**src/rtl/polyvec_pair_loader.sv**
```systemverilog
`default_nettype none
// ---------------------------------------------------------------------------
// polyvec_pair_loader: packs a normalised coefficient stream into (even, odd)
// pairs and writes them into one operand bank of the polyvec accumulator.
// Revision: 1.0
// ---------------------------------------------------------------------------
module polyvec_pair_loader #(
    parameter int DEPTH   = 8,
    parameter int KYBER_K = 3,
    parameter int KYBER_Q = 3329,
    parameter int REDUCE  = 1
) (
    input  logic             clk,
    input  logic             reset,
    input  logic             set,
    input  logic             start,
    input  logic             in_valid,
    output logic             in_ready,
    input  logic [15:0]      in_data,
    input  logic             readin_ok,
    output logic             readin,
    output logic [15:0]      dout_1,
    output logic [15:0]      dout_2,
    output logic [DEPTH-1:0] index,
    output logic [3:0]       k,
    output logic             full_in,
    output logic             busy,
    output logic             done
);

    typedef enum logic [2:0] {
        S_IDLE    = 3'd0,
        S_WAIT_OK = 3'd1,
        S_LOAD_LO = 3'd2,
        S_LOAD_HI = 3'd3,
        S_WRITE   = 3'd4,
        S_FULL    = 3'd5,
        S_DONE    = 3'd6
    } state_t;

    localparam logic [DEPTH-1:0] LAST_IDX = {{(DEPTH-1){1'b1}}, 1'b0};
    localparam logic [DEPTH-1:0] IDX_STEP = DEPTH'(2);
    localparam logic [3:0]       LAST_K   = 4'(KYBER_K - 1);

    state_t           state_q, state_d;
    logic [DEPTH-1:0] index_q, index_d;
    logic [3:0]       k_q, k_d;
    logic [15:0]      lo_q, lo_d;
    logic [15:0]      dout_1_q, dout_1_d;
    logic [15:0]      dout_2_q, dout_2_d;
    logic [15:0]      norm_data;

    generate
        if (REDUCE != 0) begin : g_reduce
            localparam logic signed [16:0] Q17 = 17'(KYBER_Q);
            logic signed [16:0] norm_ext;
            logic signed [16:0] norm_sum;

            // One conditional add/subtract of Q folds [-Q, 2Q) into [0, Q).
            always_comb begin
                norm_ext = {in_data[15], in_data};
                if (norm_ext[16]) begin
                    norm_sum = norm_ext + Q17;
                end else if (norm_ext >= Q17) begin
                    norm_sum = norm_ext - Q17;
                end else begin
                    norm_sum = norm_ext;
                end
            end

            assign norm_data = norm_sum[15:0];
        end else begin : g_pass
            assign norm_data = in_data;
        end
    endgenerate

    always_ff @(posedge clk or posedge reset) begin
        if (reset) begin
            state_q  <= S_IDLE;
            index_q  <= '0;
            k_q      <= '0;
            lo_q     <= '0;
            dout_1_q <= '0;
            dout_2_q <= '0;
        end else begin
            state_q  <= state_d;
            index_q  <= index_d;
            k_q      <= k_d;
            lo_q     <= lo_d;
            dout_1_q <= dout_1_d;
            dout_2_q <= dout_2_d;
        end
    end

    always_comb begin
        state_d  = state_q;
        index_d  = index_q;
        k_d      = k_q;
        lo_d     = lo_q;
        dout_1_d = dout_1_q;
        dout_2_d = dout_2_q;
        in_ready = 1'b0;
        readin   = 1'b0;
        full_in  = 1'b0;

        if (set) begin
            case (state_q)
                S_IDLE, S_DONE: begin
                    if (start) begin
                        state_d = S_WAIT_OK;
                        index_d = '0;
                        k_d     = '0;
                    end
                end
                S_WAIT_OK: begin
                    if (readin_ok) begin
                        state_d = S_LOAD_LO;
                    end
                end
                S_LOAD_LO: begin
                    in_ready = 1'b1;
                    if (in_valid) begin
                        lo_d    = norm_data;
                        state_d = S_LOAD_HI;
                    end
                end
                S_LOAD_HI: begin
                    in_ready = 1'b1;
                    // The output pair is captured whole here so it only moves on entry to WRITE.
                    if (in_valid) begin
                        dout_1_d = lo_q;
                        dout_2_d = norm_data;
                        state_d  = S_WRITE;
                    end
                end
                S_WRITE: begin
                    readin = 1'b1;
                    if (index_q == LAST_IDX && k_q == LAST_K) begin
                        state_d = S_FULL;
                    end else begin
                        index_d = index_q + IDX_STEP;
                        if (index_q == LAST_IDX) begin
                            k_d = k_q + 4'd1;
                        end
                        state_d = readin_ok ? S_LOAD_LO : S_WAIT_OK;
                    end
                end
                S_FULL: begin
                    full_in = 1'b1;
                    state_d = S_DONE;
                end
                default: begin
                    state_d = S_IDLE;
                end
            endcase
        end
    end

    assign dout_1 = dout_1_q;
    assign dout_2 = dout_2_q;
    assign index  = index_q;
    assign k      = k_q;
    assign busy   = (state_q != S_IDLE) && (state_q != S_DONE);
    assign done   = (state_q == S_DONE);

endmodule
`default_nettype wire

```
**config.mk**
```make
export PLATFORM = ihp-sg13g2
export DESIGN_NAME = polyvec_pair_loader
export DESIGN_NICKNAME = d
export VERILOG_FILES = /design/src/rtl/polyvec_pair_loader.sv
export SDC_FILE = /design/constraint.sdc
export NUM_CORES = 1
export LEC_CHECK = 0
export BUFFER_PORTS_ARGS = -buffer_cell sg13g2_buf_2
export CAP_MARGIN = 25
export CELL_PAD_IN_SITES_DETAIL_PLACEMENT = 0
export CELL_PAD_IN_SITES_GLOBAL_PLACEMENT = 1
export CORE_AREA = 35 35 160 138
export CTS_CLUSTER_DIAMETER = 50
export DETAILED_ROUTE_END_ITERATION = 16
export DIE_AREA = 0 0 195 173
export HOLD_SLACK_MARGIN = 0.06
export PLACE_DENSITY = 0.9
export RECOVER_POWER = 25
export SYNTH_ARGS = -nofsm -noshare
export SYNTH_HDL_FRONTEND = slang
export SYNTH_SLANG_ARGS = --single-unit
```
**constraint.sdc**
```tcl
create_clock -name clk -period 3.6 [get_ports clk]
set_clock_uncertainty 0.15 [all_clocks]
set_input_delay 0.72 -clock clk [delete_from_list [all_inputs] [get_ports clk]]
set_output_delay 0.72 -clock clk [all_outputs]
set_load 0.02 [all_outputs]
```
==> impl_metrics.toml, run 1 <==
[outcome]
status = "finished with violations"
failed_checks = "max-fanout violations"

[logic_synthesis]
ys_types = 35
ys_seq_area_frac = 0.5191
syn_area_um2 = 5851
postSynthAreaPerCell_um2 = 18.34
yosys_warnings = 1
syn_inst = 319
ys_ff_latch = 62
synthFlopType = "dfrbpq_1"
synth_nets = 341

[cts]
cts_resized = 0
cts.reportedPaths.clkPinSlew_ns = 0.03
cts_tree = "built"
cts-root-buf = "buf_4"
postCtsSetupBuffers = 0
postCtsHoldBufs = 0
htreeDepth = 4
clockBufferDepth = 2
clk_latency_ns = 0.33
cts_buffers = 17
clock-sinks = 62

[global_routing]
grt_pass1_wl_um = 18380
grt-ovfl-total = 0
grt_max_degree = 17
grt_pass1_vias = 2734
antenna_found_initial = 0
grt_usage = 0.04758

[sta]
fin_setup_tns_ns = 0
tightest_slew_ns = 0.4203
drv_fanout = 1
fmax_ghz = 0.4892
finalCritPeriodShare = 0.5678
fin_crit_ns = 2.044
finalMaxSlewViolations = 0
slew_headroom = 0.8324
setup_viol = 0
hold_viol = 0
rsz0062_at_grt = "false"

[setup_path]
r2r-start = "state_q[2]"
cp_cell_sequence = "buf_2 > nand2_1 > a21o_1 > nor2_1 > buf_2"
worstSetupEndpointType = "output pin"
r2r-end = "dout_2[1]"
crit_required_ns = 2.73
criticalPathCategory = "input pin to output pin"
crit_fanout = 5
crit_path_top_delay_cell = "a21o_1"
reg2reg_depth = 8
startpoint_type = "input pin"
crit_top_cell = "buf_2"
cpPeakStageDelay_ns = 0.13
worstPathArrival_ns = 1.17
reg2reg_slack_ns = 1.80

[worst_hold_path]
holdCritPathClass = "flip-flop to flip-flop"
min_to = "dout_2[12]"
hp-start = "dout_2[12]"
worstHoldPathCells = 2

[power]
powerDensity_nw_per_um2 = 370.0
p_leak_nw = 376.1
ir_worst_vdd_uv = 4719

[routing]
drtIter0Drc = 85
avgRoutedWirePerCell_um = 29.19
wl_um = 12110
via_per_inst = 6.258
via_count = 2597
drt_pre_antenna_iters = 4
remaining_drc_errors = 0
antenna_left = 0

[floorplan]
start_util = 0.4771
io_pins = 71
dieArea_um2 = 33740
fp.dieH_um = 173
die_x_um = 195
fp.coreArea_um2 = 12270
rows = 26
num_tap_cells = 0

[placement]
place.gp.congestion = 0.5375
postPlaceCellArea_um2 = 6492
dpl.hpwl_um = 9815
io_buffers = 69

[layout]
layout.nets = 437
final_area_um2 = 6887
syn2layout_area_growth_pct = 17.71
final_cell_mix = "buf_2, dfrbpq_1, mux2_1"
final_layout_size_suffix_gt1_frac = 0.2169
fill_cells = 678
final_common_cell = "buf_2"
diodes = 0

[flow_run]
cap_violations = 0
[Yosys cell counts (2+ instances only)]
| library cell | number | area, um2 |
|---|---|---|
| dfrbpq_1 | 62 | 3037 |
| mux2_1 | 36 | 653.2 |
| o21ai_1 | 30 | 272.2 |
| nand2_1 | 27 | 196.0 |
| nor2_1 | 22 | 159.7 |
| xnor2_1 | 16 | 232.2 |
| a21oi_1 | 14 | 127.0 |
| nor3_1 | 12 | 108.9 |
| and2_1 | 10 | 90.72 |
| inv_1 | 10 | 54.43 |
| a22oi_1 | 9 | 97.64 |
| and3_1 | 8 | 101.6 |
| buf_1 | 8 | 58.06 |
| nand3_1 | 8 | 72.58 |
| a21o_1 | 7 | 88.91 |
| or2_1 | 5 | 45.36 |
| xor2_1 | 5 | 72.58 |
| nand2b_1 | 4 | 36.29 |
| nor4_1 | 4 | 43.55 |
| a221oi_1 | 2 | 29.03 |
| and4_1 | 2 | 29.03 |
| buf_2 | 2 | 18.14 |
| buf_8 | 2 | 47.17 |
| nand4_1 | 2 | 21.77 |
| or4_1 | 2 | 29.03 |
[cell type report]
type / instances / area, um2 / share of cell area
clock buffer: 17 / 391.9 / 0.05690
sequential: 62 / 3037 / 0.4410
clock inverter: 2 / 10.89 / 0.001581
timing repair buffer: 90 / 778.4 / 0.1130
tie: 1 / 7.258 / 0.001054
multi-input combinational: 232 / 2600 / 0.3775
inverter: 11 / 61.69 / 0.008957
[worst max-delay path by stage]
| stage | startpoint | endpoint | slack, ns | depth (start not counted) |
|---|---|---|---|---|
| floorplan | reset | dout_1[0] | 1.43 | 1 |
| global placement | in_data[10] | dout_2[1] | 1.49 | 7 |
| global route | start | readin | 1.50 | 5 |
| detailed placement | in_data[10] | dout_2[1] | 1.47 | 7 |
| finish | set | readin | 1.56 | 5 |
| CTS | set | readin | 1.55 | 5 |
[critical path: cells and delay by family]
kind | cells | cell delay [ns]
AOI/OAI and AO/OA | 1 | 0.13
and+or+nand+nor | 2 | 0.14
buffers and inverters | 2 | 0.18
[cell families after synthesis]
group / count (synthesis) / share of synthesized area
simple gates: 112 / 0.1743
compound gates: 63 / 0.1075
flops: 62 / 0.5191
mux: 36 / 0.1116
buf+inv: 24 / 0.03411
xor+xnor: 21 / 0.05210
other cells: 1 / 0.001240
[sequential cells by signal, indices dropped and copies added, names as in the netlist]
register and count:
lo_q 16, state_q 3, dout_1 16, index 7, dout_2 16, k 4
[per-layer routing]
metal	GRT usage	up-vias	wire length, um
Metal2	0.1040	1197	5944
Metal4	0	2	142
Metal5	0	-	6
Metal1	-	1367	-
Metal3	0.08759	31	6021
[per-stage QoR]
step | hold slack, ns | power, mW | std cells | worst slack [ns] | utilization
global route | 0.1493 | 2.670 | 415 | 1.505 | 0.5615
floorplan | 0.1123 | 1.798 | 319 | 1.435 | -
global placement | 0.1234 | 2.045 | 396 | 1.494 | 0.5293
finish | 0.1377 | 2.548 | 415 | 1.556 | 0.5615
CTS | 0.1390 | 2.581 | 415 | 1.547 | 0.5621
detailed placement | 0.1295 | 2.057 | 396 | 1.475 | 0.5293
[power by group]
group	total (mW)	switching, mW	internal, mW
Sequential	1.42	0.107	1.31
Clock	0.521	0.185	0.336
Combinational	0.609	0.330	0.279
Note: power is estimated with default switching activity, not from simulation.
==> inputs of run 2 (changes only) <==
--- a/config.mk
+++ b/config.mk
@@ -9,12 +9,12 @@
 export CAP_MARGIN = 25
 export CELL_PAD_IN_SITES_DETAIL_PLACEMENT = 0
 export CELL_PAD_IN_SITES_GLOBAL_PLACEMENT = 1
-export CORE_AREA = 35 35 160 138
+export CORE_AREA = 35 35 172 148
 export CTS_CLUSTER_DIAMETER = 50
 export DETAILED_ROUTE_END_ITERATION = 16
-export DIE_AREA = 0 0 195 173
+export DIE_AREA = 0 0 207 183
 export HOLD_SLACK_MARGIN = 0.06
-export PLACE_DENSITY = 0.9
+export PLACE_DENSITY = 0.8
 export RECOVER_POWER = 25
 export SYNTH_ARGS = -nofsm -noshare
 export SYNTH_HDL_FRONTEND = slang
==> constraint.sdc (replaced) <==
create_clock -name clk -period 1.7 [get_ports clk]
set_clock_uncertainty 0.15 [all_clocks]
set_input_delay 0.34 -clock clk [delete_from_list [all_inputs] [get_ports clk]]
set_output_delay 0.34 -clock clk [all_outputs]
set_load 0.02 [all_outputs]
==> run 2 against run 1 <==
Against the previous run: the run still ends with max-fanout violations unresolved; die area up 12%; core utilization down 9.2 points; cell count up 4.1%; setup slack worse by 1.4 ns; clock power up 110%; routed wire length up 2.1%; global-route usage down 0.37 points; clock-buffer cell count unchanged; sequential cell count unchanged; sequential power up 110%; sequential share of layout area down 0.92 points; critical path type is now flip-flop to output pin; highest routed layer is now Metal4.
==> impl_metrics.toml, run 2 (synthesis results as in run 1) <==
[outcome]
status = "finished with violations"
failed_checks = "max-fanout violations"

[layout]
layout.nets = 454
final_core_util = 0.4691
final_cell_mix = "buf_2, dfrbpq_1, mux2_1"
syn2layout_area_growth_pct = 20.22
fill_cells = 893
final_area_um2 = 7034
stdcell_count = 432
diodes = 0
final_common_cell = "buf_2"
final_layout_size_suffix_gt1_frac = 0.2199

[setup_path]
r2r-end = "k[3]"
crit_required_ns = 1.21
worstSetupEndpointType = "output pin"
startpoint_type = "flip-flop"
reg2reg_depth = 6
criticalPathCategory = "flip-flop to output pin"
worstPathArrival_ns = 1.08
crit_fanout = 8
reg2reg_slack_ns = 0.22
worstSetupStartpoint = "state_q[0]"
r2r-start = "index[6]"
setup.worst_path.end = "readin"

[floorplan]
start_util = 0.3902
num_tap_cells = 0
fp.coreArea_um2 = 15000
io_pins = 71
rows = 29
fp.dieH_um = 183
die_x_um = 207
dieArea_um2 = 37880

[sta]
fmax_ghz = 0.6355
drv_fanout = 1
fin_setup_tns_ns = 0
finalCritPeriodShare = 0.9257
fin_crit_ns = 1.574
hold_viol = 0
rsz0062_at_grt = "false"
setup_viol = 0
finalMaxSlewViolations = 0
tightest_slew_ns = 0.2812
slew_headroom = 0.8878

[flow_run]
cap_violations = 0

[power]
swShare = 0.2444
power_frac_clock = 0.203
p_comb_frac = 0.243
p_int_mw = 4.090
powerDensity_nw_per_um2 = 769.7
net-switching-power_mw = 1.324
seq_power_share = 0.553
p_leak_nw = 536.4
ir_worst_vdd_uv = 9755
finalPower_mw = 5.414

[cts]
clock-sinks = 62
clockBufferDepth = 2
clk_latency_ns = 0.32
cts.reportedPaths.clkPinSlew_ns = 0.03
postCtsSetupBuffers = 0
cts_resized = 0
cts-root-buf = "buf_4"
cts_buffers = 17
htreeDepth = 4
cts_tree = "built"
postCtsHoldBufs = 0

[worst_hold_path]
holdCritPathClass = "flip-flop to flip-flop"

[routing]
wl_metal2_um = 6314
via_count = 2596
metal4_length_um = 83
avgRoutedWirePerCell_um = 28.63
drt_pre_antenna_iters = 4
drtIter0Drc = 81
metal3WireLength_um = 5969
wl_um = 12370
remaining_drc_errors = 0
via_per_inst = 6.009
antenna_left = 0

[global_routing]
grt_usage = 0.04388
grt-ovfl-total = 0
grt_pass1_wl_um = 18750
grt_max_degree = 17
antenna_found_initial = 0
grt_pass1_vias = 2760

[placement]
place.gp.congestion = 0.5331
postPlaceCellArea_um2 = 6632
place_inst = 413
dpl.hpwl_um = 10200
io_buffers = 69
-- run 2: cell types whose count changed in the layout (fill, tap and decap cells not counted) --
cell / change
inv_2: -1
nor3_2: +1
buf_1: +13
inv_4: +1
buf_4: +1
buf_2: +3
nor3_1: -1
-- run 2: worst min-delay path by stage --
stage                         start         to  slack [ns]  cells after the start
after floorplan            lo_q[10]   lo_q[10]        0.11                      2
after global placement      lo_q[8]    lo_q[8]        0.12                      2
after detailed placement   lo_q[12]   lo_q[12]        0.13                      2
after CTS                     reset  dout_1[4]        0.13                      2
after global routing       lo_q[15]   lo_q[15]        0.15                      2
final                     dout_2[8]  dout_2[8]        0.13                      2
-- run 2: layer usage --
| layer | GRT usage | part of all wire |
|---|---|---|
| Metal2 | 0.09911 | 0.51 |
| Metal3 | 0.07818 | 0.48 |
| Metal4 | 0 | 0.0067 |
| Metal5 | 0 | 0 |
-- run 2: worst max-delay path, cell delays in order (launching register included) --
cell,delay [ns]
dfrbpq_1,0.25
inv_4,0.08
nand2_1,0.08
a21o_1,0.16
nor2_1,0.08
buf_2,0.12
-- run 2: per-stage QoR --
step                      hold WS, ns  worst slack, ns
after global placement         0.1221         0.001327
after detailed placement       0.1273         0.008021
after CTS                      0.1286          0.05456
final                          0.1328           0.1264
after global routing           0.1497          0.01086
after floorplan                0.1123           0.2457
-- run 2: power by group through the flow --
stage	Sequential (mW)	Clock, mW	Combinational [mW]
after CTS	3.00	1.12	1.36
after detailed placement	3.02	0	1.35
after global routing	3.05	1.18	1.46
after floorplan	3.15	0	0.657
after global placement	3.01	0	1.34
final	3.00	1.10	1.32
-- run 2: final cells by class --
cell class,count,area [um2],area share
Multi-Input combinational cell,232,2607,0.3706
Sequential cell,62,3037,0.4318
Timing Repair Buffer,107,914.5,0.1300
Clock buffer,17,391.9,0.05571
Inverter,11,65.32,0.009286
Clock inverter,2,10.89,0.001548
Tie cell,1,7.258,0.001032
==> inputs of run 3 (changes only) <==
--- a/config.mk
+++ b/config.mk
@@ -14,7 +14,7 @@
 export DETAILED_ROUTE_END_ITERATION = 16
 export DIE_AREA = 0 0 207 183
 export HOLD_SLACK_MARGIN = 0.06
-export PLACE_DENSITY = 0.8
+export PLACE_DENSITY = 0.85
 export RECOVER_POWER = 25
 export SYNTH_ARGS = -nofsm -noshare
 export SYNTH_HDL_FRONTEND = slang
==> run 3 against run 2 <==
Against the previous run: the flow still finishes with violations (max-fanout violations); worst hold slack worse by 0.0028 ns; power up 0.10%; sequential cell count unchanged; first-iteration DRC count up 21%; critical endpoint unchanged; largest cell class unchanged.
==> impl_metrics.toml, run 3 (synthesis results as in run 1) <==
[outcome]
status = "finished with violations"
failed_checks = "max-fanout violations"

[cts]
cts-root-buf = "buf_4"
clk_latency_ns = 0.33
clock-sinks = 62
clockBufferDepth = 2
cts_tree = "built"
cts_buffers = 17
postCtsSetupBuffers = 0
cts.reportedPaths.clkPinSlew_ns = 0.03
postCtsHoldBufs = 0
htreeDepth = 4

[global_routing]
antenna_found_initial = 0
grt_usage = 0.04391
grt_pass1_vias = 2721
grt-ovfl-total = 0
grt_pass1_wl_um = 18710
grt_max_degree = 17

[layout]
layout.nets = 446
syn2layout_area_growth_pct = 19.26
multiInputGateArea_um2 = 2609
final_layout_size_suffix_gt1_frac = 0.2382
fill_cells = 886
final_common_cell = "buf_2"
regArea_um2 = 3041
final_cell_mix = "buf_2, dfrbpq_1, mux2_1"
stdcell_count = 424
diodes = 0

[routing]
drt_pre_antenna_iters = 4
antenna_left = 0
wl_um = 12410
metal3WireLength_um = 6070
via_count = 2587
drtIter0Drc = 98
wl_metal2_um = 6299
metal4_length_um = 40
via_per_inst = 6.101
avgRoutedWirePerCell_um = 29.27
remaining_drc_errors = 0

[floorplan]
fp.dieH_um = 183
die_x_um = 207
num_tap_cells = 0
start_util = 0.3902
dieArea_um2 = 37880
io_pins = 71
rows = 29
fp.coreArea_um2 = 15000

[placement]
preCtsSetupSlack_ns = -0.01000
place.gp.congestion = 0.5316
place_inst = 405
io_buffers = 69
dpl.hpwl_um = 10210

[flow_run]
cap_violations = 0

[setup_path]
criticalPathCategory = "flip-flop to output pin"
worstPathArrival_ns = 1.08
worstSetupEndpointType = "output pin"
crit_path_top_delay_cell = "dfrbpq_2"
crit_fanout = 8
crit_required_ns = 1.21
reg2reg_depth = 6
cp_cell_sequence = "inv_2 > nand2_1 > a21o_2 > nor2_1 > buf_2"
cpPeakStageDelay_ns = 0.22
startpoint_type = "flip-flop"

[sta]
tightest_slew_ns = 0.3038
drv_fanout = 1
rsz0062_at_grt = "false"
slew_headroom = 0.8788
fin_crit_ns = 1.571
finalMaxSlewViolations = 0
fmax_ghz = 0.6365
setup_viol = 0
fin_setup_tns_ns = 0
hold_viol = 0
finalCritPeriodShare = 0.9242
fin_ws_ns = 0.1288

[worst_hold_path]
holdCritPathClass = "flip-flop to flip-flop"
worstHoldPathCells = 2

[power]
p_leak_nw = 543.1
powerDensity_nw_per_um2 = 776.7
ir_worst_vdd_uv = 10950
==> run 3: cell count changes in the layout (fill, tap and decap cells not counted), sizes merged <==
cell / change
buf: -8
==> run 3: layout make-up <==
| cell class | instances | area share |
|---|---|---|
| flip-flops and latches | 62 | 0.4358 |
| multi-input cells | 232 | 0.3739 |
| repair buffers | 99 | 0.1227 |
| clock buffers | 17 | 0.05616 |
| inverters | 11 | 0.008840 |
| clock inverters | 2 | 0.001560 |
| tie cells | 1 | 0.001040 |
==> run 3: final timing paths <==
path	startpoint	to	slack, ns
max in group asynchronous	reset	lo_q[15]	0.74
worst min-delay path	lo_q[8]	lo_q[8]	0.13
worst max-delay path	state_q[0]	readin	0.13
worst max register to register	index[6]	k[3]	0.25
worst min register to register	lo_q[8]	lo_q[8]	0.13
min in group asynchronous	reset	dout_2[14]	0.28
==> run 3: timing repair <==
item | 4_1_cts | 5_1_grt
endpoints found under the hold margin | 0 | 0
endpoints found under the setup margin | 0 | 1
resized for setup | 0 | 4
==> run 3: stage by stage <==
stage	hold slack, ns	util	total power, mW	instance area, um2
final	0.1301	0.4653	5.420	6978
after global placement	0.1217	0.4382	4.342	6572
after detailed placement	0.1255	0.4382	4.373	6572
after CTS	0.1342	0.4651	5.494	6975
after floorplan	0.1123	-	3.804	5853
after global routing	0.1463	0.4653	5.694	6978
==> run 3: power breakdown <==
group          switching (mW)  internal, mW  total (mW)
clock                   0.400         0.711        1.11
sequential              0.219          2.78        3.00
combinational           0.705         0.604        1.31
==> run 3: layer usage <==
metal	global-route usage	share of wire	vias to the layer above
Metal4	0	0.0032	0
Metal3	0.07828	0.49	20
Metal2	0.09911	0.51	1187
Metal1	-	-	1380
Metal5	0	0	-
==> run 3: critical path, delay by kind of cell (launching register included) <==
family          cells  cell delay (ns)
flops               1             0.22
buf+inv             2             0.20
compound gates      1             0.17
simple gates        2             0.16
